## src/rtl/encrypter_pipe.sv

```systemverilog
// encrypter_pipe: two-stage pipelined word encrypter with an internal seedable
// 16-bit Galois LFSR that supplies the per-word mode, key and rotate amount.
//
// Optional feature macro: ENCRYPTER_MODE_CNT_EN adds the mode_cnt port and
// four 16-bit saturating per-mode output counters.
//
// Ports:
//   Clk        clock, all state on rising edge
//   Rst        asynchronous active-high reset
//   in_valid   plaintext word offered
//   in_ready   engine can accept this cycle (combinational from out_ready)
//   in_data    plaintext [DATA_W-1:0]
//   seed_load  load seed into the LFSR this cycle (wins over the advance)
//   seed       new LFSR value, 0 maps to 16'hACE1
//   out_valid  encrypted word available
//   out_ready  consumer takes the word
//   out_data   {mode[1:0], lfsr[15:0], cipher[DATA_W-1:0]}
//   mode_cnt   {cnt3, cnt2, cnt1, cnt0}, only with ENCRYPTER_MODE_CNT_EN
module encrypter_pipe #(
  parameter int unsigned DATA_W = 60,
  parameter logic [15:0] SEED   = 16'hACE1
) (
  input  logic                Clk,
  input  logic                Rst,
  input  logic                in_valid,
  output logic                in_ready,
  input  logic [DATA_W-1:0]   in_data,
  input  logic                seed_load,
  input  logic [15:0]         seed,
  output logic                out_valid,
  input  logic                out_ready,
  output logic [DATA_W+17:0]  out_data
`ifdef ENCRYPTER_MODE_CNT_EN
  ,
  output logic [63:0]         mode_cnt
`endif
);

  localparam int unsigned OUT_W    = DATA_W + 18;
  localparam int unsigned KEY_REP  = (DATA_W + 15) / 16;
  localparam logic [15:0] SEED_ALT = 16'hACE1;
  localparam logic [15:0] SEED_EFF = (SEED == 16'h0000) ? SEED_ALT : SEED;
  localparam logic [15:0] TAPS     = 16'hB400;

  logic [15:0]       lfsr;
  logic [15:0]       lfsr_nxt;
  logic              s1_valid;
  logic [DATA_W-1:0] s1_data;
  logic [15:0]       s1_lfsr;
  logic              s1_load;
  logic              s2_load;
  logic              accept;

  logic [KEY_REP*16-1:0] key_rep;
  logic [DATA_W-1:0]     key;
  logic [7:0]            rot_amt;
  logic [2*DATA_W-1:0]   rot_dbl;
  logic [DATA_W-1:0]     rot_data;
  logic [DATA_W-1:0]     cipher;

  // Handshake: each stage is 1-deep, S1 can refill when S2 drains it.
  assign s2_load  = !out_valid || out_ready;
  assign s1_load  = !s1_valid || s2_load;
  assign in_ready = s1_load;
  assign accept   = in_valid && in_ready;

  assign lfsr_nxt = {1'b0, lfsr[15:1]} ^ (lfsr[0] ? TAPS : 16'h0000);

  // LFSR: a seed load wins over the per-accept advance.
  always_ff @(posedge Clk or posedge Rst) begin
    if (Rst) begin
      lfsr <= SEED_EFF;
    end else if (seed_load) begin
      lfsr <= (seed == 16'h0000) ? SEED_ALT : seed;
    end else if (accept) begin
      lfsr <= lfsr_nxt;
    end
  end

  // S1: captures plaintext together with the LFSR value it will be keyed by.
  always_ff @(posedge Clk or posedge Rst) begin
    if (Rst) begin
      s1_valid <= 1'b0;
      s1_data  <= '0;
      s1_lfsr  <= '0;
    end else if (s1_load) begin
      s1_valid <= accept;
      if (accept) begin
        s1_data <= in_data;
        s1_lfsr <= lfsr;
      end
    end
  end

  // Key is the snapshot replicated and truncated; rotation via a doubled word.
  assign key_rep  = {KEY_REP{s1_lfsr}};
  assign key      = key_rep[DATA_W-1:0];
  assign rot_amt  = 8'(32'(s1_lfsr[15:8]) % DATA_W);
  assign rot_dbl  = {s1_data, s1_data} << rot_amt;
  assign rot_data = rot_dbl[2*DATA_W-1:DATA_W];

  // Cipher select on the snapshot's low two bits.
  always_comb begin
    cipher = s1_data ^ key;
    case (s1_lfsr[1:0])
      2'd1:    cipher = rot_data ^ key;
      2'd2:    cipher = ~s1_data ^ key;
      2'd3:    cipher = s1_data + key;
      default: cipher = s1_data ^ key;
    endcase
  end

  // S2: output register, held while the consumer stalls.
  always_ff @(posedge Clk or posedge Rst) begin
    if (Rst) begin
      out_valid <= 1'b0;
      out_data  <= '0;
    end else if (s2_load) begin
      out_valid <= s1_valid;
      if (s1_valid) begin
        out_data <= {s1_lfsr[1:0], s1_lfsr, cipher};
      end
    end
  end

`ifdef ENCRYPTER_MODE_CNT_EN
  logic [3:0][15:0] cnt_q;
  logic [1:0]       out_mode;

  assign out_mode = out_data[OUT_W-1 -: 2];

  // Per-mode saturating counters of output handshakes.
  always_ff @(posedge Clk or posedge Rst) begin
    if (Rst) begin
      cnt_q <= '0;
    end else if (out_valid && out_ready && (cnt_q[out_mode] != 16'hFFFF)) begin
      cnt_q[out_mode] <= cnt_q[out_mode] + 16'd1;
    end
  end

  assign mode_cnt = cnt_q;
`endif

endmodule

```

## config.mk

```make
export PLATFORM = ihp-sg13g2
export DESIGN_NAME = encrypter_pipe
export DESIGN_NICKNAME = d
export VERILOG_FILES = /design/src/rtl/encrypter_pipe.sv
export SDC_FILE = /design/constraint.sdc
export NUM_CORES = 1
export LEC_CHECK = 0
export ABC_AREA = 1
export BUFFER_PORTS_ARGS = -buffer_cell sg13g2_buf_2
export CAP_MARGIN = 30
export CORE_ASPECT_RATIO = 0.5
export CORE_UTILIZATION = 45
export DETAILED_ROUTE_END_ITERATION = 8
export PLACE_DENSITY = 0.75
export SETUP_SLACK_MARGIN = 0.5
export SYNTH_ARGS = -nofsm -noshare
export SYNTH_HDL_FRONTEND = slang
export SYNTH_SLANG_ARGS = --single-unit
```

## constraint.sdc

```tcl
create_clock -name Clk -period 3.6 [get_ports Clk]
set_clock_uncertainty 0.2 [all_clocks]
set_input_delay 0.18 -clock Clk [delete_from_list [all_inputs] [get_ports Clk]]
set_output_delay 0.18 -clock Clk [all_outputs]
set_load 0.1 [all_outputs]
```

## ihp-sg13g2_excerpts/config.mk

```make
# From ihp-sg13g2/config.mk (excerpt)
# The design's config.mk overrides what is set with ?=.
export DONT_USE_CELLS += \
sg13g2_lgcp_1 \
sg13g2_sighold \
sg13g2_slgcp_1 \
sg13g2_dfrbp_2
export MIN_ROUTING_LAYER    ?= Metal2
export MAX_ROUTING_LAYER    ?= Metal5
```

## ihp-sg13g2_excerpts/tech.lef

```lef
# From ihp-sg13g2/lef/sg13g2_tech.lef (excerpt)
LAYER Metal2
  TYPE ROUTING ;
  DIRECTION VERTICAL ;
  PITCH 0.48 ;
  WIDTH 0.20 ;
END Metal2
LAYER Metal3
  TYPE ROUTING ;
  DIRECTION HORIZONTAL ;
  PITCH 0.42 ;
  WIDTH 0.20 ;
END Metal3
LAYER Metal4
  TYPE ROUTING ;
  DIRECTION VERTICAL ;
  PITCH 0.48 ;
  WIDTH 0.20 ;
END Metal4
LAYER Metal5
  TYPE ROUTING ;
  DIRECTION HORIZONTAL ;
  PITCH 0.42 ;
  WIDTH 0.20 ;
END Metal5
# From ihp-sg13g2/lef/sg13g2_stdcell.lef (excerpt)
SITE CoreSite
  CLASS CORE ;
  SIZE 0.48 BY 3.78 ;
END CoreSite
```

## ihp-sg13g2_excerpts/setRC.tcl

```tcl
# From ihp-sg13g2/setRC.tcl (excerpt)
# kohm/um and pF/um, for estimates until the routed wires are extracted.
set_layer_rc -layer Metal2 -resistance 2.53519E-03 -capacitance 1.69121E-04
set_layer_rc -layer Metal3 -resistance 1.54329E-03 -capacitance 1.82832E-04
set_layer_rc -layer Metal4 -resistance 6.31424E-04 -capacitance 1.66454E-04
set_layer_rc -layer Metal5 -resistance 6.84051E-04 -capacitance 8.57431E-05
set_wire_rc -signal -resistance 2.07259E-03 -capacitance 1.73072E-04
set_wire_rc -clock -resistance 2.48603E-03 -capacitance 1.44812E-04
```

## ihp-sg13g2_excerpts/cells.lib

```liberty
/* An excerpt, not the whole library; the values are those that the flow read. It holds, for a
   selection of cell families, the type with the most total area after synthesis of run 1. It also
   covers part of the worst setup path after layout of run 1. Delay tables are given for some arcs
   of that path, cut to the rows and columns near its slews and loads. Where several tables fit an
   arc's edges, the slowest sets its delay; tables that set no delay on this path are left out.
   Everything else is left out. */
/* ihp-sg13g2/lib/sg13g2_stdcell_typ_1p20V_25C.lib */
library (sg13g2_stdcell_typ_1p20V_25C) {
  delay_model : table_lookup;
  capacitive_load_unit (1,pf);
  leakage_power_unit : "1pW";
  time_unit : "1ns";
  voltage_unit : "1V";
  nom_temperature : 25;
  nom_voltage : 1.2;
  operating_conditions (sg13g2_stdcell_typ_1p20V_25C) {
    process : 1;
    temperature : 25;
    voltage : 1.2;
  }
  lu_table_template (TIMING_DELAY_7x7ds1) {
    variable_1 : input_net_transition;
    variable_2 : total_output_net_capacitance;
  }
  cell (sg13g2_a21oi_1) {
    area : 9.072;
    cell_leakage_power : 114.477;
    pin (Y) {
      direction : "output";
      function : "!((A1*A2)+B1)";
      max_capacitance : 0.3;
      timing () {
        related_pin : "A1";
        timing_sense : negative_unate;
        timing_type : combinational;
        cell_rise (TIMING_DELAY_7x7ds1) {
          index_1 ("0.0186, 0.0966");
          index_2 ("0.001, 0.0234, 0.039");
          values ( \
            "0.0469102, 0.178703, 0.268736", \
            "0.0726478, 0.211162, 0.301619" \
          );
        }
      }
    }
    pin (A1) {
      direction : "input";
      capacitance : 0.00301392;
    }
    pin (A2) {
      direction : "input";
      capacitance : 0.00304949;
    }
    pin (B1) {
      direction : "input";
      capacitance : 0.00287829;
    }
  }
  cell (sg13g2_buf_1) {
    area : 7.2576;
    pin (X) {
      direction : "output";
      function : "A";
      max_capacitance : 0.3;
      timing () {
        related_pin : "A";
        timing_sense : positive_unate;
        timing_type : combinational;
        cell_fall (TIMING_DELAY_7x7ds1) {
          index_1 ("0.0186, 0.0966, 0.174");
          index_2 ("0.001, 0.0234");
          values ( \
            "0.0526983, 0.107891", \
            "0.0854813, 0.142136", \
            "0.105421, 0.163464" \
          );
        }
      }
    }
    pin (A) {
      direction : "input";
      capacitance : 0.00226339;
    }
  }
  cell (sg13g2_dfrbpq_1) {
    area : 48.9888;
    cell_leakage_power : 510.516;
    pin (Q) {
      direction : "output";
      function : "IQ";
      max_capacitance : 0.3;
    }
    pin (CLK) {
      direction : "input";
      capacitance : 0.00276968;
    }
    pin (D) {
      direction : "input";
      capacitance : 0.00141962;
    }
    pin (RESET_B) {
      direction : "input";
      capacitance : 0.00508666;
    }
    ff (IQ,IQN) {
      clear : "RESET_B'";
      clocked_on : "CLK";
      next_state : "D";
    }
  }
  cell (sg13g2_inv_4) {
    area : 10.8864;
    pin (Y) {
      direction : "output";
      function : "!(A)";
      max_capacitance : 1.2;
      timing () {
        related_pin : "A";
        timing_sense : negative_unate;
        timing_type : combinational;
        cell_fall (TIMING_DELAY_7x7ds1) {
          index_1 ("0.0186, 0.0966, 0.174");
          index_2 ("0.001, 0.0936");
          values ( \
            "0.0162646, 0.0721143", \
            "0.0319803, 0.117677", \
            "0.0399339, 0.151627" \
          );
        }
      }
    }
    pin (A) {
      direction : "input";
      capacitance : 0.0112211;
    }
  }
  cell (sg13g2_o21ai_1) {
    area : 9.072;
    cell_leakage_power : 126.64;
    pin (Y) {
      direction : "output";
      function : "!((A1+A2)*B1)";
      max_capacitance : 0.3;
      timing () {
        related_pin : "B1";
        timing_sense : negative_unate;
        timing_type : combinational;
        when : "(!A1 * A2)";
        cell_rise (TIMING_DELAY_7x7ds1) {
          index_1 ("0.0186, 0.0966");
          index_2 ("0.001, 0.0234");
          values ( \
            "0.0262113, 0.103863", \
            "0.049992, 0.147256" \
          );
        }
      }
    }
    pin (A1) {
      direction : "input";
      capacitance : 0.00337155;
    }
    pin (A2) {
      direction : "input";
      capacitance : 0.0033406;
    }
    pin (B1) {
      direction : "input";
      capacitance : 0.00320963;
    }
  }
}
```

The excerpt's cells in the synthesized netlist of run 1
{"cell": "dfrbpq_1", "count": 170, "total_area_um2": 8328.1}
{"cell": "o21ai_1", "count": 448, "total_area_um2": 4064.3}
{"cell": "a21oi_1", "count": 337, "total_area_um2": 3057.3}
{"cell": "buf_1", "count": 152, "total_area_um2": 1103.2}
{"cell": "inv_4", "count": 11, "total_area_um2": 119.8}
{"cell": "types not in the excerpt (30)", "count": 1493, "total_area_um2": 13004.0}
{"cell": "all cells", "count": 2611, "total_area_um2": 29676.5}

Slew, load and delay along the final worst setup path of run 1
Extracted parasitics: loads include the wires, and delays are computed at the effective capacitance, not at the whole load.
{"block": "layout_path_start", "path_type": "reg-to-reg", "launch_clk_at_ns": 0.2975}
{"cell": "dfrbpq_2", "arc": "CLK->Q", "edges": "rise->rise", "input_wire_delay_ns": 0.0000, "in_slew_ns": 0.0212, "fanout": 4, "load_cap_pF": 0.0349, "cell_delay_ns": 0.2216}
{"cell": "inv_4", "arc": "A->Y", "edges": "rise->fall", "input_wire_delay_ns": 0.0005, "in_slew_ns": 0.0814, "fanout": 5, "load_cap_pF": 0.0328, "cell_delay_ns": 0.0562}
{"cell": "nor3_2", "arc": "A->Y", "edges": "fall->rise", "input_wire_delay_ns": 0.0002, "in_slew_ns": 0.0411, "fanout": 3, "load_cap_pF": 0.0188, "cell_delay_ns": 0.1569}
{"cell": "nor2_2", "arc": "B->Y", "edges": "rise->fall", "input_wire_delay_ns": 0.0003, "in_slew_ns": 0.1514, "fanout": 2, "load_cap_pF": 0.0178, "cell_delay_ns": 0.0902}
{"cell": "nor2_2", "arc": "A->Y", "edges": "fall->rise", "input_wire_delay_ns": 0.0003, "in_slew_ns": 0.0631, "fanout": 1, "load_cap_pF": 0.0066, "cell_delay_ns": 0.0703}
{"cell": "nor2_2", "arc": "B->Y", "edges": "rise->fall", "input_wire_delay_ns": 0.0000, "in_slew_ns": 0.0482, "fanout": 2, "load_cap_pF": 0.0160, "cell_delay_ns": 0.0508}
{"cell": "inv_4", "arc": "A->Y", "edges": "fall->rise", "input_wire_delay_ns": 0.0001, "in_slew_ns": 0.0398, "fanout": 3, "load_cap_pF": 0.0156, "cell_delay_ns": 0.0324}
{"cell": "o21ai_1", "arc": "B1->Y", "edges": "rise->fall", "input_wire_delay_ns": 0.0002, "in_slew_ns": 0.0263, "fanout": 2, "load_cap_pF": 0.0141, "cell_delay_ns": 0.0889}
{"cell": "nor3_2", "arc": "A->Y", "edges": "fall->rise", "input_wire_delay_ns": 0.0002, "in_slew_ns": 0.1093, "fanout": 2, "load_cap_pF": 0.0134, "cell_delay_ns": 0.1537}
{"cell": "nor2b_2", "arc": "B_N->Y", "edges": "rise->rise", "input_wire_delay_ns": 0.0001, "in_slew_ns": 0.1196, "fanout": 2, "load_cap_pF": 0.0103, "cell_delay_ns": 0.1516}
{"cell": "nand2b_2", "arc": "A_N->Y", "edges": "rise->rise", "input_wire_delay_ns": 0.0002, "in_slew_ns": 0.0664, "fanout": 3, "load_cap_pF": 0.0171, "cell_delay_ns": 0.1162}
{"cell": "nand2b_1", "arc": "A_N->Y", "edges": "rise->rise", "input_wire_delay_ns": 0.0001, "in_slew_ns": 0.0549, "fanout": 1, "load_cap_pF": 0.0104, "cell_delay_ns": 0.0951}
{"cell": "[5 not listed]"}
{"cell": "o21ai_1", "arc": "A2->Y", "edges": "fall->rise", "input_wire_delay_ns": 0.0001, "in_slew_ns": 0.0205, "fanout": 2, "load_cap_pF": 0.0140, "cell_delay_ns": 0.1511}
{"cell": "buf_1", "arc": "A->X", "edges": "rise->rise", "input_wire_delay_ns": 0.0003, "in_slew_ns": 0.1684, "fanout": 1, "load_cap_pF": 0.0074, "cell_delay_ns": 0.1214}
{"cell": "nand2_2", "arc": "B->Y", "edges": "rise->fall", "input_wire_delay_ns": 0.0000, "in_slew_ns": 0.0436, "fanout": 1, "load_cap_pF": 0.0077, "cell_delay_ns": 0.0563}
{"cell": "o21ai_1", "arc": "B1->Y", "edges": "fall->rise", "input_wire_delay_ns": 0.0001, "in_slew_ns": 0.0399, "fanout": 2, "load_cap_pF": 0.0110, "cell_delay_ns": 0.0698}
{"cell": "buf_1", "arc": "A->X", "edges": "rise->rise", "input_wire_delay_ns": 0.0001, "in_slew_ns": 0.1435, "fanout": 1, "load_cap_pF": 0.0072, "cell_delay_ns": 0.1140}
{"cell": "o21ai_1", "arc": "A1->Y", "edges": "rise->fall", "input_wire_delay_ns": 0.0001, "in_slew_ns": 0.0421, "fanout": 2, "load_cap_pF": 0.0158, "cell_delay_ns": 0.1186}
{"cell": "buf_1", "arc": "A->X", "edges": "fall->fall", "input_wire_delay_ns": 0.0003, "in_slew_ns": 0.1081, "fanout": 1, "load_cap_pF": 0.0053, "cell_delay_ns": 0.0992}
{"cell": "o21ai_1", "arc": "A2->Y", "edges": "fall->rise", "input_wire_delay_ns": 0.0000, "in_slew_ns": 0.0286, "fanout": 1, "load_cap_pF": 0.0052, "cell_delay_ns": 0.0919}
{"cell": "o21ai_1", "arc": "A1->Y", "edges": "rise->fall", "input_wire_delay_ns": 0.0000, "in_slew_ns": 0.0890, "fanout": 1, "load_cap_pF": 0.0160, "cell_delay_ns": 0.1389}
{"cell": "xnor2_1", "arc": "A->Y", "edges": "fall->fall", "input_wire_delay_ns": 0.0006, "in_slew_ns": 0.1127, "fanout": 1, "load_cap_pF": 0.0039, "cell_delay_ns": 0.1242}
{"cell": "a21oi_1", "arc": "A1->Y", "edges": "fall->rise", "input_wire_delay_ns": 0.0000, "in_slew_ns": 0.0590, "fanout": 1, "load_cap_pF": 0.0044, "cell_delay_ns": 0.0804}
{"cell": "a22oi_1", "arc": "B2->Y", "edges": "rise->fall", "input_wire_delay_ns": 0.0000, "in_slew_ns": 0.0698, "fanout": 1, "load_cap_pF": 0.0021, "cell_delay_ns": 0.0565}
{"block": "layout_capture", "arrival_time_ns": 3.2458, "required_time_ns": 3.5723, "path_slack_ns": 0.3266}

==> impl_results.md, run 1 <==
* Vias per std cell at 6.74
* CTS tree: built
* First-pass GRT wire length at 137 mm
* Die Height at 217 um
* Core area at 0.0645 sq mm
* Initial core utilization at 46.0%
* Clock Latency Late Sink at 300 ps
* Initial antenna violation count at 0
* Max clock buf depth at 3
* # Max-Cap Violations at 0
* Library cells used by synthesis at 35
* Synth Area per Inst at 11.4 sq um
* DRT iter0 DRCs at 2195
* Critical path launch point type: register
* Horiz. Die Dim at 398 um
* Xor/xnor cell area share of the yosys netlist at 2.40%
* GP Congestion at 0.676
* Area grow syn2layout at 24.3%
* Status: finished, violations left
* Metal2 GRT Util at 28.3%
* CTS Buf Count at 49
* Max-fanout violation count at 1
* Crit path kind: register to register
* Worst min-delay path category: input pin to register
* Slew HR at 82.3%
* Leak at 1.99 uW
* Overall routing resource usage at 14.0%
* Peak supply drop at 14.0 mV
* CP required at 3570 ps
* Synthesized cell area at 0.0297 sq mm
* # Taps at 0
* Crit path buf inv count at 9
* Avg WL per Cell at 32.0 um
* Largest family of logic cells by synthesized area: simple AND/OR/NAND/NOR gates
* IO Port Bufs at 160
* DP Area at 0.0306 sq mm
* Largest net degree at the start of global routing at 17
* Final TNS setup at 0 ps
* DP HPWL at 78.2 mm
* Final hold violation count at 0
* Metal3 usage at 24.7%
* Final min period at 3270 ps
* Most used cell, CP: o21ai_1
* CP endpoint kind: register
* Share of cells above drive strength 1 at 16.4%
* Most common cell in the netlist: o21ai_1
* Dpl cells at 2814
* Final ANT Viol Nets at 0
* Fin area at 0.0369 sq mm
* Worst Path Arrival at 3250 ps
* Synth top cells by count: o21ai_1 (448), nand2_1 (360), nor2_1 (351), a21oi_1 (337), inv_1 (244)
* Number of cell rows at 47
* Compound-Gate Fraction of Synth Area at 26.8%
* Final period utilization at 90.9%
* Yosys warns at 1
* Die area at 0.0862 sq mm
* Fmax achieved at 0.305 GHz
* Final wirelength at 99.9 mm
* Final Setup Violations at 0
* Post-route insts no fill at 3119
* Total grt overflow at 0
* Gate Count Post-Synth at 2611
* Failing checks: max-fanout violations
* Top Usage Layer GRT: Metal2
* IO Pins at 161
* CP top delay family: simple AND/OR/NAND/NOR gates
* Drc violations at 0
* Final core occ at 57.2%
* CP max stage cell: dfrbpq_2
* Leading area contributor after synthesis: dfrbpq_1
* 1st-pass router iterations at 7
* GR Util Metal4 at 1.59%
* Final Slew Violations at 0
* RSZ-0062 raised after global routing: true
* Power Dens Cells at 409 mW/mm^2
* Clock root cell: buf_16
* Synth Flop Type: dfrbpq_1
* Slew @ Worst Pin at 443 ps
* Simple logic cell fraction of the synthesized area at 27.7%
* Post-synthesis sequential area ratio at 28.1%
* Vias in the first global route at 18500
* DR vias at 21000
* Clock Sinks at 170
* Worst-path maximum fanout at 7
* Nets at 3192
* Mux cell area share after synthesis at 1.47%
* Final Hold Slack at 47.5 ps
* Htree depth at 5
* Largest cells by area after synthesis: dfrbpq_1 (28%), o21ai_1 (14%), a21oi_1 (10%)
* ANT cells at 0
* Slowest stage delay, CP at 220 ps
* Worst-path clk slew at 20 ps
* Synth Net Count at 2692
* #FFs+latches synth at 170
* Synth top area share at 28.1%
power by group:
group,internal [uW],switching (uW)
sequential,3230,366
clock,1980,766
combinational,2900,5840
total,8100,6980
routing by layer:
| layer | share of wire (%) | wire length, um | vias up |
|---|---|---|---|
| Metal4 | 11 | 11100 | 247 |
| Metal1 | - | - | 9658 |
| Metal5 | 4.7 | 4670 | - |
| Metal3 | 46 | 45500 | 1712 |
| Metal2 | 39 | 38600 | 9394 |
placed cells by master (no fill, tap or decap), types with 43 or more instances in the layout:
cell | Yosys | routed
nand3_1 | 68 | 68
inv_1 | 244 | 252
dlygate4sd3_1 | 0 | 84
nand2b_1 | 90 | 89
dfrbpq_1 | 170 | 161
nand2_2 | 75 | 98
buf_2 | 20 | 206
a21oi_2 | 3 | 50
buf_16 | 8 | 65
nand2_1 | 360 | 337
buf_1 | 152 | 343
nor2_1 | 351 | 330
o21ai_1 | 448 | 448
xnor2_1 | 44 | 44
a21oi_1 | 337 | 290
a22oi_1 | 43 | 43
registers in the layout, indices dropped and copies added (netlist names):
| signal | count |
|---|---|
| s1_data | 60 |
| out_data | 76 |
| s1_lfsr | 16 |
| out_valid | 1 |
| s1_valid | 1 |
| lfsr | 16 |
stage by stage:
stage / total power, uW / setup slack, ps
floorplan: 8820 / 958
global placement: 10600 / 162
detailed placement: 10600 / 155
CTS: 13500 / 501
global route: 15600 / 201
finish: 15100 / 327
kinds of logic after synthesis:
family / Yosys count
simple gates: 1023
flops: 170
mux: 24
xor+xnor: 49
compound gates: 855
buf+inv: 490
tightest hold or removal path, cell delays in order:
cell     delay, ps
buf_2           60
nand2_1        120
nor2_1          70
a21oi_1         40
timing repair:
item	in CTS	in global routing
resized for setup	26	210
endpoints found under the setup margin	58	60
cloned	0	0
pin swaps	14	197
hold endpoints to repair	79	0
setup buffers	10	152
hold buffers	84	0
worst paths after layout:
| path | from | end | slack, ps | cells past startpoint |
|---|---|---|---|---|
| hold / removal | in_valid | s1_data[47] | 50 | 4 |
| hold reg to reg | out_data[68] | out_data[68] | 90 | 2 |
| setup / recovery | s1_lfsr[13] | out_data[39] | 330 | 28 |
| max in group asynchronous | Rst | s1_data[27] | 1800 | 7 |
| setup reg to reg | s1_lfsr[13] | out_data[39] | 330 | 28 |
| min in group asynchronous | Rst | out_valid | 330 | 3 |
area by class of cell:
cell class	instances	area, sq um
Timing Repair Buffer	675	6940
Sequential cell	170	8340
Clock buffer	49	2220
Clock inverter	10	54.4
Inverter	264	1550
Multi-Input combinational cell	1951	17800
Fill cell	3585	27600
(Power assumes the default switching activity.)
==> inputs of run 2 (changes only) <==
--- a/config.mk
+++ b/config.mk
@@ -5,13 +5,12 @@
 export SDC_FILE = /design/constraint.sdc
 export NUM_CORES = 1
 export LEC_CHECK = 0
-export ABC_AREA = 1
 export BUFFER_PORTS_ARGS = -buffer_cell sg13g2_buf_2
 export CAP_MARGIN = 30
 export CORE_ASPECT_RATIO = 0.5
 export CORE_UTILIZATION = 45
 export DETAILED_ROUTE_END_ITERATION = 8
-export PLACE_DENSITY = 0.75
+export PLACE_DENSITY = 0.74
 export SETUP_SLACK_MARGIN = 0.5
 export SYNTH_ARGS = -nofsm -noshare
 export SYNTH_HDL_FRONTEND = slang
==> impl_results.md, run 2 <==
* Post-synthesis sequential area ratio at 27.9% (was 28.1%)
* Die Height at 217 um (about the same)
* Final wirelength at 86.3 mm (was 99.9 mm)
* 1st-pass router iterations at 6 (was 7)
* Hold Path Sink: lfsr[12] (was s1_data[47])
* Largest cells by area after synthesis: dfrbpq_1 (28%), mux2_1 (22%), o21ai_1 (7.8%) (was dfrbpq_1 (28%), o21ai_1 (14%), a21oi_1 (10%))
* Max-fanout violation count at 1 (unchanged)
* Initial antenna violation count at 0 (unchanged)
* Failing checks: max-fanout violations (unchanged)
* Crit path buf inv count at 0 (was 9)
* # Taps at 0 (unchanged)
* Final Slew Violations at 0 (unchanged)
* Slowest stage delay, CP at 380 ps (was 220 ps)
* Vias in the first global route at 16600 (was 18500)
* Largest Register: out_data (unchanged)
* Top Layer Used: Metal5 (unchanged)
* Worst Reg2Reg Path Length in Cells at 14 (was 28)
* Final TNS setup at 0 ps (unchanged)
* Largest register FFs at 76 (unchanged)
* Worst min-delay path category: input pin to register (unchanged)
* CP required at 3580 ps (was 3570 ps)
* Leak at 2.11 uW (was 1.99 uW)
* Cell depth of the worst setup path at 14 (was 28)
* P_sw at 5600 uW (was 6980 uW)
* Initial core utilization at 46.2% (was 46.0%)
* Total grt overflow at 0 (unchanged)
* DP Area at 0.0310 sq mm (was 0.0306 sq mm)
* Largest net degree at the start of global routing at 17 (unchanged)
* Area grow syn2layout at 16.5% (was 24.3%)
* Final ANT Viol Nets at 0 (unchanged)
* Clock root cell: buf_16 (unchanged)
* Combinational power share at 53.8% (was 58.0%)
* Synth Area per Inst at 14.1 sq um (was 11.4 sq um)
* Yosys warns at 1 (unchanged)
* Synthesized cell area at 0.0298 sq mm (was 0.0297 sq mm)
* Horiz. Die Dim at 399 um (was 398 um)
* Largest regs: out_data: 76 flops, s1_data: 60 flops (unchanged)
* Final hold violation count at 0 (unchanged)
* Synth top area share at 27.9% (was 28.1%)
* IO Port Bufs at 160 (unchanged)
* Hold Crit Start: seed_load (was in_valid)
* Share of cells above drive strength 1 at 9.82% (was 16.4%)
* Critical path launch point type: register (unchanged)
* CP top delay family: simple AND/OR/NAND/NOR gates (unchanged)
* Final period utilization at 85.0% (was 90.9%)
* Nets at 2538 (was 3192)
* Peak supply drop at 4.02 mV (was 14.0 mV)
* Switching part of the total at 41.4% (was 46.3%)
* First-pass GRT wire length at 125 mm (was 137 mm)
* DR WL Metal4 at 5.84 mm (was 11.1 mm)
* Worst Path Arrival at 3040 ps (was 3250 ps)
* Max clock buf depth at 3 (unchanged)
* Most common cell in the netlist: mux2_1 (was o21ai_1)
* Gate Count Post-Synth at 2118 (was 2611)
* Htree depth at 5 (unchanged)
* CTS tree: built (unchanged)
* Power Dens Cells at 390 mW/mm^2 (was 409 mW/mm^2)
* Slew @ Worst Pin at 471 ps (was 443 ps)
* Crit path kind: register to register (unchanged)
* Fmax achieved at 0.327 GHz (was 0.305 GHz)
* Core area at 0.0646 sq mm (was 0.0645 sq mm)
* Avg WL per Cell at 35.0 um (was 32.0 um)
* Commonest cells after routing, fill and taps aside: mux2_1 (365), buf_1 (264), o21ai_1 (256), nand2_1 (244), nor2_1 (177) (was o21ai_1 (448), buf_1 (343), nand2_1 (337), nor2_1 (330), a21oi_1 (290))
* Worst-path maximum fanout at 8 (was 7)
* GP Congestion at 0.627 (was 0.676)
* DR vias at 17200 (was 21000)
* Fin area at 0.0347 sq mm (was 0.0369 sq mm)
* DP HPWL at 70.6 mm (was 78.2 mm)
* Overall routing resource usage at 12.6% (was 14.0%)
* Register share of total power at 26.0% (was 23.8%)
* RSZ-0062 raised after global routing: false (was true)
* #FFs+latches synth at 170 (unchanged)
* Final min period at 3060 ps (was 3270 ps)
* Reg-to-reg startpoint: s1_lfsr[4] (was s1_lfsr[13])
* Int Pwr at 7930 uW (was 8100 uW)
* Synth Flop Type: dfrbpq_1 (unchanged)
* Clock Latency Late Sink at 300 ps (about the same)
* Hold depth at 4 (unchanged)
* Drc violations at 0 (unchanged)
* Die area at 0.0865 sq mm (was 0.0862 sq mm)
* # Max-Cap Violations at 0 (unchanged)
* Slack of the critical path at 541 ps (was 327 ps)
* Clock power frac at 20.2% (was 18.2%)
* Leading area contributor after synthesis: dfrbpq_1 (unchanged)
* CP cell instances: xnor2_1 -> nor4_2 -> and4_1 -> and4_1 -> a22oi_1 -> and4_1 -> o21ai_1 -> a21oi_2 -> o21ai_1 -> or2_1 -> nand4_1 -> a221oi_1 -> xnor2_1 -> o21ai_1
* Library cells used by synthesis at 36 (was 35)
* Final Setup Violations at 0 (unchanged)
* Routed Metal2 length at 36.4 mm (was 38.6 mm)
* Synth top cells by count: mux2_1 (365), o21ai_1 (256), nand2_1 (244), nor2_1 (178), dfrbpq_1 (170) (was o21ai_1 (448), nand2_1 (360), nor2_1 (351), a21oi_1 (337), inv_1 (244))
* DR WL Metal3 at 42.4 mm (was 45.5 mm)
* Number of cell rows at 47 (unchanged)
* CTS Buf Count at 49 (unchanged)
* Pre-CTS WS at 427 ps (was 155 ps)
* Vias per std cell at 6.98 (was 6.74)
* IO Pins at 161 (unchanged)
* Leading cell type in the layout, fill and taps excluded: mux2_1 (was o21ai_1)
* DRT iter0 DRCs at 1573 (was 2195)
* Slew HR at 81.2% (was 82.3%)
* CP max stage cell: dfrbpq_1 (was dfrbpq_2)
* Synth Net Count at 2199 (was 2692)
* Flop2flop setup slack at 540 ps (was 330 ps)
* R2R Path End: out_data[57] (was out_data[39])
* Worst-path clk slew at 20 ps (about the same)
* Clock Sinks at 170 (unchanged)
* ANT cells at 0 (unchanged)
* Status: finished, violations left (unchanged)
* CP endpoint kind: register (unchanged)
## run 2: cell types whose count changed after synthesis, sizes merged, moves of 68 or more
cell and delta:
a21oi -172, inv -213, mux2 +341, nand2 -191, nand2b -68, nor2 -175
o21ai -192, xnor2 +72
## run 2: layer usage
layer,up-vias,track usage [%]
Metal5,-,0.627
Metal4,113,0.462
Metal3,1010,22.8
Metal2,8020,26.6
Metal1,8068,-
## run 2: area by class of cell
type / count / area [sq um]
clock buffers: 49 / 2220
clock inverters: 10 / 54.4
fillers: 3602 / 29800
inverters: 51 / 290
multi-input cells: 1660 / 18900
flip-flops and latches: 170 / 8330
repair buffers: 525 / 4930
## run 2: kinds of logic (layout without fill, tap and decap cells)
| logic type | after synthesis | count (layout) | share of synthesized area (%) |
|---|---|---|---|
| AO/OA/AOI/OAI | 502 | 502 | 16.3 |
| XOR/XNOR | 147 | 147 | 7.16 |
| buffers and inverters | 288 | 635 | 8.62 |
| flip-flops | 170 | 170 | 27.9 |
| multiplexers | 365 | 365 | 22.2 |
| AND/OR/NAND/NOR | 646 | 646 | 17.8 |
## run 2: power groups by stage
stage                     registers, uW  logic [uW]  clock network, uW
after floorplan                    4600        4210                  0
after global placement             3520        6890                  0
after detailed placement           3530        6980                  0
after CTS                          3520        7070               2740
after global routing               3560        7620               2830
final                              3520        7270               2730
## run 2: repair_timing
| action | CTS | global route |
|---|---|---|
| gates resized for setup | 1 | 9 |
| endpoints found under the hold margin | 79 | 0 |
| endpoints found under the setup margin | 3 | 17 |
| hold buffers | 86 | 0 |
| pin swaps | 0 | 4 |
| setup buffers | 0 | 7 |
## run 2: worst max path at each step
stage / startpoint / to / slack, ps
after CTS: s1_lfsr[3] / out_data[52] / 510
after global routing: s1_lfsr[4] / out_data[57] / 490
after detailed placement: s1_lfsr[4] / out_data[52] / 430
after floorplan: s1_data[19] / out_data[57] / 1110
after global placement: s1_lfsr[4] / out_data[47] / 430
final: s1_lfsr[4] / out_data[57] / 540
## run 2: tightest hold or removal path, cell delays in order
cell and delay [ps]:
buf_2 90, buf_1 130, nand2_1 60, o21ai_1 40
## run 2: per-stage QoR
stage	util, %	power, uW	cells	hold WS [ps]
floorplan	-	8810	2118	59.9
global placement	48.0	10400	2313	71.6
detailed placement	48.0	10500	2313	75.2
CTS	53.7	13300	2458	14.3
global route	53.8	14000	2465	57.3
finish	53.8	13500	2465	48.8
==> inputs of run 3 (changes only) <==
--- a/config.mk
+++ b/config.mk
@@ -5,12 +5,13 @@
 export SDC_FILE = /design/constraint.sdc
 export NUM_CORES = 1
 export LEC_CHECK = 0
+export ABC_AREA = 1
 export BUFFER_PORTS_ARGS = -buffer_cell sg13g2_buf_2
 export CAP_MARGIN = 30
 export CORE_ASPECT_RATIO = 0.5
 export CORE_UTILIZATION = 45
 export DETAILED_ROUTE_END_ITERATION = 8
-export PLACE_DENSITY = 0.74
+export PLACE_DENSITY = 0.72
 export SETUP_SLACK_MARGIN = 0.5
 export SYNTH_ARGS = -nofsm -noshare
 export SYNTH_HDL_FRONTEND = slang
==> constraint.sdc (replaced) <==
create_clock -name Clk -period 3.18 [get_ports Clk]
set_clock_uncertainty 0.2 [all_clocks]
set_input_delay 0.159 -clock Clk [delete_from_list [all_inputs] [get_ports Clk]]
set_output_delay 0.159 -clock Clk [all_outputs]
set_load 0.1 [all_outputs]
==> impl_results.md, run 3 (same netlist as run 1, synthesis figures left out) <==
* Status: finished, violations left (unchanged)
* Failing checks: max-fanout violations, negative setup slack (was max-fanout violations)
* Slowest stage delay, CP at 240 ps (was 380 ps)
* Slew @ Worst Pin at 407 ps (was 471 ps)
* Largest net degree at the start of global routing at 17 (unchanged)
* CP max stage cell: dfrbpq_2 (was dfrbpq_1)
* Commonest cells after routing, fill and taps aside: buf_1 (478), o21ai_1 (448), nor2_1 (326), nand2_1 (320), buf_2 (281) (was mux2_1 (365), buf_1 (264), o21ai_1 (256), nand2_1 (244), nor2_1 (177))
* Worst Setup SP: s1_lfsr[1] (was s1_lfsr[4])
* Horiz. Die Dim at 398 um (was 399 um)
* Share of cells above drive strength 1 at 19.3% (was 9.82%)
* Vias per std cell at 6.73 (was 6.98)
* Final min period at 3790 ps (was 3060 ps)
* CP endpoint kind: register (unchanged)
* DR WL Metal4 at 13.7 mm (was 5.84 mm)
* Largest register FFs at 76 (unchanged)
* 1st-pass router iterations at 7 (was 6)
* Total grt overflow at 0 (unchanged)
* Worst Path Arrival at 3760 ps (was 3040 ps)
* Die Height at 217 um (about the same)
* Overall routing resource usage at 15.2% (was 12.6%)
* Int Pwr at 9830 uW (was 7930 uW)
* Die area at 0.0862 sq mm (was 0.0865 sq mm)
* Final Slew Violations at 0 (unchanged)
* Max clock buf depth at 3 (unchanged)
* CTS Buf Count at 49 (unchanged)
* ANT cells at 0 (unchanged)
* Largest regs: out_data: 76 flops, s1_data: 60 flops (unchanged)
* Worst min-delay path category: register to register (was input pin to register)
* Critical path launch point type: register (unchanged)
* Worst-path clk slew at 30 ps (was 20 ps)
* Core area at 0.0645 sq mm (was 0.0646 sq mm)
* Combinational power share at 60.8% (was 53.8%)
* Dpl cells at 2865 (was 2313)
* Final hold violation count at 0 (unchanged)
* IO Port Bufs at 160 (unchanged)
* Routed Metal2 length at 40.9 mm (was 36.4 mm)
* Max-fanout violation count at 1 (unchanged)
* Number of cell rows at 47 (unchanged)
* GP Congestion at 0.702 (was 0.627)
* Avg WL per Cell at 32.3 um (was 35.0 um)
* Crit path buf inv count at 23 (was 0)
* Clock root cell: buf_16 (unchanged)
* Initial antenna violation count at 0 (unchanged)
* Vias in the first global route at 20100 (was 16600)
* Register area at 0.00834 sq mm (was 0.00833 sq mm)
* Final wirelength at 109 mm (was 86.3 mm)
* Peak supply drop at 22.4 mV (was 4.02 mV)
* CP top delay family: buffers and inverters (was simple AND/OR/NAND/NOR gates)
* RSZ-0062 raised after global routing: true (was false)
* P_sw at 8430 uW (was 5600 uW)
* Fmax achieved at 0.264 GHz (was 0.327 GHz)
* DRT iter0 DRCs at 2633 (was 1573)
* Clock Latency Late Sink at 310 ps (was 300 ps)
* CP required at 3150 ps (was 3580 ps)
* DP HPWL at 79.2 mm (was 70.6 mm)
* Slew HR at 83.8% (was 81.2%)
* Htree depth at 5 (unchanged)
* Power Dens Cells at 463 mW/mm^2 (was 390 mW/mm^2)
* Most used cell, CP: buf_1
* First-pass GRT wire length at 149 mm (was 125 mm)
* # Max-Cap Violations at 0 (unchanged)
* CTS tree: built (unchanged)
* IO Pins at 161 (unchanged)
* Leak at 1.88 uW (was 2.11 uW)
* Largest Register: out_data (unchanged)
* Worst-path maximum fanout at 3 (was 8)
* Pre-CTS WS at -94.5 ps (was 427 ps)
* Clock Sinks at 170 (unchanged)
* Top Layer Used: Metal5 (unchanged)
* Clock power frac at 17.1% (was 20.2%)
* Hold Crit Start: out_data[70] (was seed_load)
* Layout fillers at 3389 (was 3602)
* Initial core utilization at 46.0% (was 46.2%)
* Crit path kind: register to register (unchanged)
* Switching part of the total at 46.2% (was 41.4%)
* Leading cell type in the layout, fill and taps excluded: buf_1 (was mux2_1)
* Final ANT Viol Nets at 0 (unchanged)
* DR vias at 22600 (was 17200)
* Drc violations at 0 (unchanged)
* Final period utilization at 119% (was 85.0%)
* # Taps at 0 (unchanged)
* Final Setup Violations at 32 (was 0)
* Area grow syn2layout at 32.9% (was 16.5%)
* Nets at 3434 (was 2538)
* Area of the multi-input gates at 0.0179 sq mm (was 0.0189 sq mm)
* Register share of total power at 22.1% (was 26.0%)
* Reg-to-reg startpoint: s1_lfsr[1] (was s1_lfsr[4])
* Post-route insts no fill at 3361 (was 2465)
* DR WL Metal3 at 48.2 mm (was 42.4 mm)
* Slack of the critical path at -611 ps (was 541 ps)
-- run 3: cell count changes in the layout (fill, tap and decap cells not counted), moves of 62 or more --
cell	before	now
buf_2	173	281
o21ai_1	256	448
nand2b_1	23	88
xnor2_1	116	44
nor2_1	177	326
mux2_1	365	22
nand2_2	0	115
inv_1	56	252
nand2_1	244	320
a21oi_1	165	275
a21oi_2	3	65
buf_1	264	478
-- run 3: per-stage QoR --
| stage | hold slack [ps] | power [uW] | setup TNS (ps) | utilization (%) | instance area (sq um) |
|---|---|---|---|---|---|
| finish | 84.6 | 18300 | -7220 | 61.2 | 39400 |
| detailed placement | 81.2 | 12200 | -495 | 48.2 | 31100 |
| floorplan | 41.6 | 9980 | 0 | - | 29700 |
| global route | 32.0 | 18900 | -12040 | 61.2 | 39400 |
| CTS | 35.5 | 16800 | 0 | 59.0 | 38000 |
| global placement | 77.0 | 12200 | 0 | 48.2 | 31100 |
-- run 3: routing by layer --
metal | track usage [%] | vias to the layer above
Metal2 | 30.9 | 9989
Metal1 | - | 10100
Metal5 | 2.29 | -
Metal4 | 1.80 | 336
Metal3 | 26.0 | 2137
-- run 3: area by class of cell --
cell class / count / share of cell area, %
clock buffer: 49 / 5.64
sequential: 170 / 21.1
inverter: 264 / 3.88
multi-input combinational: 1951 / 45.5
timing repair buffer: 917 / 23.7
clock inverter: 10 / 0.138
-- run 3: what timing repair did --
action                                  in CTS  in global routing
pin swaps                                  170                146
hold buffers                                91                  0
endpoints found under the setup margin      60                 60
gates resized for setup                    201                174
setup buffers                              263                 83
hold endpoints to repair                    80                  0
-- run 3: worst paths after layout --
path                                     end  slack (ps)  cells past startpoint
worst max register to register  out_data[11]        -610                     39
worst max-delay path            out_data[11]        -610                     39
max in group asynchronous        s1_data[16]        1450                      7
worst min register to register  out_data[70]          80                      2
worst min-delay path            out_data[70]          80                      2
min in group asynchronous          out_valid         360                      3
-- run 3: power by group through the flow --
stage	Clock (uW)	Combinational [uW]	Sequential, uW
final	3120	11100	4030
after global routing	3240	11600	4070
after CTS	3130	9610	4020
after detailed placement	0	8190	4030
after global placement	0	8120	4030
after floorplan	0	4680	5300
-- run 3: worst min-delay path, delay by kind of cell, from the launching register on --
family | cells | cell delay (ps)
AND/OR/NAND/NOR | 1 | 40
AO/OA/AOI/OAI | 1 | 40
flip-flops | 1 | 170
